### config.mk
export PLATFORM = asap7
export DESIGN_NAME = serial_incrementer_ctrl
export DESIGN_NICKNAME = d
export VERILOG_FILES = /design/src/rtl/serial_incrementer_ctrl_pkg.sv /design/src/rtl/serial_incrementer_ctrl_inc_bit_slice.sv /design/src/rtl/serial_incrementer_ctrl.sv
export SDC_FILE = /design/constraint.sdc
export NUM_CORES = 1
export LEC_CHECK = 0
export ABC_AREA = 1
export BUFFER_PORTS_ARGS = -buffer_cell BUFx2_ASAP7_75t_R
export CORE_ASPECT_RATIO = 1.2
export CORE_MARGIN = 1.2
export CORE_UTILIZATION = 30
export CORNER = TC
export DETAILED_ROUTE_END_ITERATION = 16
export PLACE_DENSITY = 0.57
export SLEW_MARGIN = 20
export SYNTH_ARGS = -nofsm -noshare
export SYNTH_HDL_FRONTEND = slang
export SYNTH_SLANG_ARGS = --single-unit
### constraint.sdc
# times in ps, capacitances in fF
create_clock -name clk -period 360 [get_ports clk]
set_input_delay 108 -clock clk [delete_from_list [all_inputs] [get_ports clk]]
set_output_delay 108 -clock clk [all_outputs]
set_load 0.5 [all_outputs]
### src/rtl/serial_incrementer_ctrl_pkg.sv
// ============================================================================
// Module   : serial_incrementer_ctrl_pkg
// Desc     : State encoding and shared constants for the bit-serial incrementer.
// Revision : 1.0 - initial release
// ============================================================================
`default_nettype none

package serial_incrementer_ctrl_pkg;

    localparam int C_DEFAULT_WIDTH = 16;

    localparam logic [1:0] ST_IDLE = 2'd0;
    localparam logic [1:0] ST_RUN  = 2'd1;
    localparam logic [1:0] ST_DONE = 2'd2;

    typedef enum logic [1:0] {
        S_IDLE = ST_IDLE,
        S_RUN  = ST_RUN,
        S_DONE = ST_DONE
    } state_e;

endpackage

`default_nettype wire

### src/rtl/serial_incrementer_ctrl_inc_bit_slice.sv
// ============================================================================
// Module   : inc_bit_slice
// Desc     : One-bit half-adder slice (bit + carry) built only from NAND cells.
// Revision : 1.0 - initial release
// ============================================================================
`default_nettype none

module inc_bit_slice (
    input  logic bit_i,
    input  logic carry_i,
    output logic sum_o,
    output logic carry_o
);

    logic w_n1;
    logic w_n2;
    logic w_n3;

    // Classic four-NAND XOR; the shared first NAND doubles as the inverted AND
    assign w_n1    = ~(bit_i & carry_i);
    assign w_n2    = ~(bit_i & w_n1);
    assign w_n3    = ~(carry_i & w_n1);
    assign sum_o   = ~(w_n2 & w_n3);
    assign carry_o = ~w_n1;

endmodule

`default_nettype wire

### src/rtl/serial_incrementer_ctrl.sv
// ============================================================================
// Module   : serial_incrementer_ctrl
// Desc     : Bit-serial +1 sequencer reusing one adder slice, with start/ready/done
//            handshake and optional early exit once the carry dies.
// Revision : 1.0 - initial release
// ============================================================================
`default_nettype none

module serial_incrementer_ctrl
    import serial_incrementer_ctrl_pkg::*;
#(
    parameter int WIDTH      = C_DEFAULT_WIDTH,
    parameter bit EARLY_EXIT = 1'b1,
    parameter int CW         = $clog2(WIDTH + 1)
) (
    input  logic             clk,
    input  logic             rst,
    input  logic             start,
    input  logic [WIDTH-1:0] operand,
    output logic             ready,
    output logic             busy,
    output logic             done,
    output logic [WIDTH:0]   result,
    output logic [CW-1:0]    cycles
);

    localparam int                c_IDX_W    = $clog2(WIDTH);
    localparam logic [c_IDX_W-1:0] c_LAST_IDX = c_IDX_W'(WIDTH - 1);

    state_e               r_state_q;
    state_e               w_state_d;
    logic [WIDTH:0]       r_result_q;
    logic [WIDTH:0]       w_result_d;
    logic                 r_carry_q;
    logic                 w_carry_d;
    logic [c_IDX_W-1:0]   r_idx_q;
    logic [c_IDX_W-1:0]   w_idx_d;
    logic [CW-1:0]        r_cycles_q;
    logic [CW-1:0]        w_cycles_d;

    logic                 w_bit;
    logic                 w_sum;
    logic                 w_cout;

    assign w_bit = r_result_q[r_idx_q];

    inc_bit_slice u_slice (
        .bit_i   (w_bit),
        .carry_i (r_carry_q),
        .sum_o   (w_sum),
        .carry_o (w_cout)
    );

    always_comb begin
        w_state_d  = r_state_q;
        w_result_d = r_result_q;
        w_carry_d  = r_carry_q;
        w_idx_d    = r_idx_q;
        w_cycles_d = r_cycles_q;

        case (r_state_q)
            S_IDLE, S_DONE: begin
                if (start) begin
                    w_result_d = {1'b0, operand};
                    w_carry_d  = 1'b1;
                    w_idx_d    = '0;
                    w_cycles_d = '0;
                    w_state_d  = S_RUN;
                end else begin
                    w_state_d  = S_IDLE;
                end
            end
            S_RUN: begin
                w_result_d[r_idx_q] = w_sum;
                w_carry_d           = w_cout;
                w_idx_d             = r_idx_q + c_IDX_W'(1);
                w_cycles_d          = r_cycles_q + CW'(1);
                if (r_idx_q == c_LAST_IDX) begin
                    w_result_d[WIDTH] = w_cout;
                    w_state_d         = S_DONE;
                end else if (EARLY_EXIT && !w_cout) begin
                    // Bits above idx are unaffected once the carry is gone
                    w_state_d = S_DONE;
                end
            end
            default: w_state_d = S_IDLE;
        endcase
    end

    always_ff @(posedge clk) begin
        if (rst) begin
            r_state_q  <= S_IDLE;
            r_result_q <= '0;
            r_carry_q  <= 1'b0;
            r_idx_q    <= '0;
            r_cycles_q <= '0;
        end else begin
            r_state_q  <= w_state_d;
            r_result_q <= w_result_d;
            r_carry_q  <= w_carry_d;
            r_idx_q    <= w_idx_d;
            r_cycles_q <= w_cycles_d;
        end
    end

    assign ready  = (r_state_q == S_IDLE) || (r_state_q == S_DONE);
    assign busy   = (r_state_q == S_RUN);
    assign done   = (r_state_q == S_DONE);
    assign result = r_result_q;
    assign cycles = r_cycles_q;

endmodule

`default_nettype wire

==> results.py <==
metrics = {
    "sta": {
        "final_max_slew_viol_count": 0,
        "relSlewSlack_pct": 65.85,
        "min_period_ps": 318.6,
        "hold_viol": 0,
        "fmax_mhz": 3139,
        "rsz0062_at_grt": "no",
        "layout_setup_ws_ps": 41.41,
        "setup_tns_ps": 0,
        "fin_crit_sh_pct": 88.50,
        "fin_skew_ps": 3.186,
        "setup_viol": 0,
        "worst_slew_pin_slew_ps": 109.3,
    },
    "power_and_ir_drop": {
        "p_per_area_nw_per_um2": 6318,
        "power.total_w": 0.0002518,
        "p_clk_share_pct": 30.7,
        "p_int_w": 0.0001670,
        "ir_drop_mv": 1.979,
        "p_leak_nw": 33.63,
        "p_sw_w": 0.00008483,
        "power.share.switching_pct": 33.68,
        "power.share.sequential_pct": 42.5,
        "p_comb_share_pct": 26.8,
    },
    "grt": {
        "grt_max_degree": 25,
        "track_usage_pct": 5.315,
        "grt_pass1_vias": 2445,
        "grt_first_pass_wirelength_um": 1190,
        "grt_overflow": 0,
    },
    "yosys": {
        "syn-num-nets": 310,
        "yosys.cell_count.top_type": "AOI21x1",
        "synth_top_area_cell": "DFFHQNx1",
        "netlist_area_um2": 34.79,
        "synth_area_leaders": "DFFHQNx1 (24%), AOI21x1 (15%), NOR2x1 (8.8%)",
        "ys_ff_latch": 29,
        "synth.top_cells.by_count": "AOI21x1 (45), INVx1 (39), NOR2x1 (35)",
        "synthDistinctLibCells": 24,
        "synthFlopType": "DFFHQNx1",
        "seq_area_frac_synth_pct": 24.31,
        "synth.avg_cell_area_um2": 0.1195,
        "syn_inst": 291,
        "ys_warn_count": 1,
        "synth_top_area_share_pct": 24.31,
        "async_flop_share_pct": 0,
    },
    "placement": {
        "gp_congestion": 0.5374,
        "post-place-ws_ps": 47.38,
        "dp.cells": 414,
        "port_buffers": 43,
        "place_hpwl_um": 570.6,
    },
    "setup_path": {
        "slowest_delay_ps": 65,
        "worstPathRequired_ps": 252,
        "worstPathCellList": "NOR2x1, BUFx3, BUFx2",
        "slowest_stage": "DFFHQNx1",
        "startpoint_type": "flop",
        "critPathCaptureType": "output port",
        "crit_path_max_fanout": 24,
        "cp_data_arrival_time_ps": 211,
        "path_class": "flop to output port",
    },
    "clocking": {
        "cts_buffer_depth": 2,
        "cts_made_buffers": 5,
        "cts-root-buf": "BUFx4",
        "cts_setup_buffers": 0,
        "ctsResizeCount": 0,
        "clk_latency_ps": 55,
        "clk_pin_slew_ps": 22,
        "cts_tree": "done",
        "cts.htree.levels": 2,
        "cts.sinks": 29,
        "cts_hold_buf": 0,
    },
    "cells_and_area": {
        "layout.cells.non_filler": 422,
        "nets": 354,
        "final_layout_size_suffix_gt1_share_pct": 30.36,
        "syn_to_final_growth_pct": 14.58,
        "insertedDiodeCount": 0,
    },
    "drt": {
        "firstDrtPassIters": 3,
        "detail-route-antenna-nets": 0,
        "drt_wl_total_um": 730,
        "drc": 0,
        "via_per_inst": 5.794,
        "route.vias.total": 2445,
        "drtIter0Drc": 23,
        "wl_per_cell_um": 1.730,
    },
    "worst_hold_path": {
        "min_path_type": "flop to flop",
    },
    "floorplanning": {
        "die_h_um": 14.20,
        "die_w_um": 12.23,
        "dieArea_um2": 173.6,
        "rows": 43,
        "pin_count": 44,
        "initial_core_util_pct": 30.66,
        "fp.coreArea_um2": 113.5,
    },
    "flow_run": {
        "drv_cap": 0,
    },
    "outcome": {
        "status": "finished, final reports clean",
    },
}
==> worst max-delay path, delay by kind of cell (launching register included) <==
family / cells / cell delay, ps
flip-flops: 1 / 65
AND/OR/NAND/NOR: 1 / 20
buffers and inverters: 2 / 70
==> cells by family (layout without fill, tap and decap cells) <==
group           count (synthesis)  in the layout  share of synthesized area [%]
compound gates                 87             87                          27.54
buf+inv                        64            109                          13.83
flops                          29             29                          24.31
simple gates                  111            111                          34.33
==> path summary, 6_finish.rpt <==
kind | start | end | slack (ps) | cells past startpoint
worst max-delay path | r_state_q[0] | busy | 41 | 3
worst min register to register | cycles[4] | cycles[4] | 70 | 1
worst min-delay path | cycles[4] | cycles[4] | 70 | 1
worst max register to register | r_idx_q[0] | result[7] | 53 | 10
==> layout make-up <==
| class | count | area (um2) |
|---|---|---|
| Clock buffer | 6 | 0.7144 |
| Clock inverter | 2 | 0.1458 |
| Fill cell | 611 | 73.61 |
| Inverter | 48 | 2.391 |
| Multi-Input combinational cell | 198 | 21.52 |
| Sequential cell | 29 | 8.456 |
| Tap cell | 86 | 2.508 |
| Timing Repair Buffer | 53 | 4.126 |
==> stage by stage <==
stage | instance area [um2] | hold slack [ps] | util, %
floorplan | 34.79 | 67.83 | -
global placement | 39.00 | 69.50 | 34.37
detailed placement | 39.00 | 70.12 | 34.37
CTS | 39.86 | 70.27 | 35.13
global route | 39.86 | 73.11 | 35.13
finish | 39.86 | 70.24 | 35.13
==> sequential cells by signal, summed over array words and instances (netlist names) <==
signal and count:
r_carry_q 1, cycles 5, result 17, r_idx_q 4
r_state_q 2
==> metal layers <==
layer	part of all wire, %	wire [um]	up-vias	GRT usage, %
M1	-	-	1030	-
M2	42	307	1304	11.93
M3	49	357	85	10.84
M4	5.3	39	26	1.533
M5	3.6	26	0	1.387
M6	0	0	0	0
M7	0	0	-	0
==> layout by cell type (no fill, tap or decap) <==
cell type  count
AND4x1         1
INVx3          4
INVx11         1
AND3x1        23
AO32x1         1
NAND3x2        3
DFFHQNx1      29
NAND3x1       14
OAI21x1       13
NOR2x2        10
BUFx2         43
BUFx10         1
BUFx4          5
OA21x2         5
INVx2          6
AOI22x1        1
AND2x2        10
AOI21x1       45
NOR2x1        35
AO21x1        18
BUFx6f         2
NAND2x1       15
OA211x2        4
BUFx3          8
INVx1         39
==> power groups by stage <==
stage	combinational, W	clock [W]	sequential [W]
2_1_floorplan	0.0000581	0	0.000110
3_3_place_gp	0.0000680	0	0.000111
3_5_place_dp	0.0000682	0	0.000111
4_1_cts	0.0000684	0.0000784	0.000107
5_1_grt	0.0000717	0.0000804	0.000108
6_report	0.0000675	0.0000773	0.000107
No activity file was read; power rests on OpenSTA's default activity.
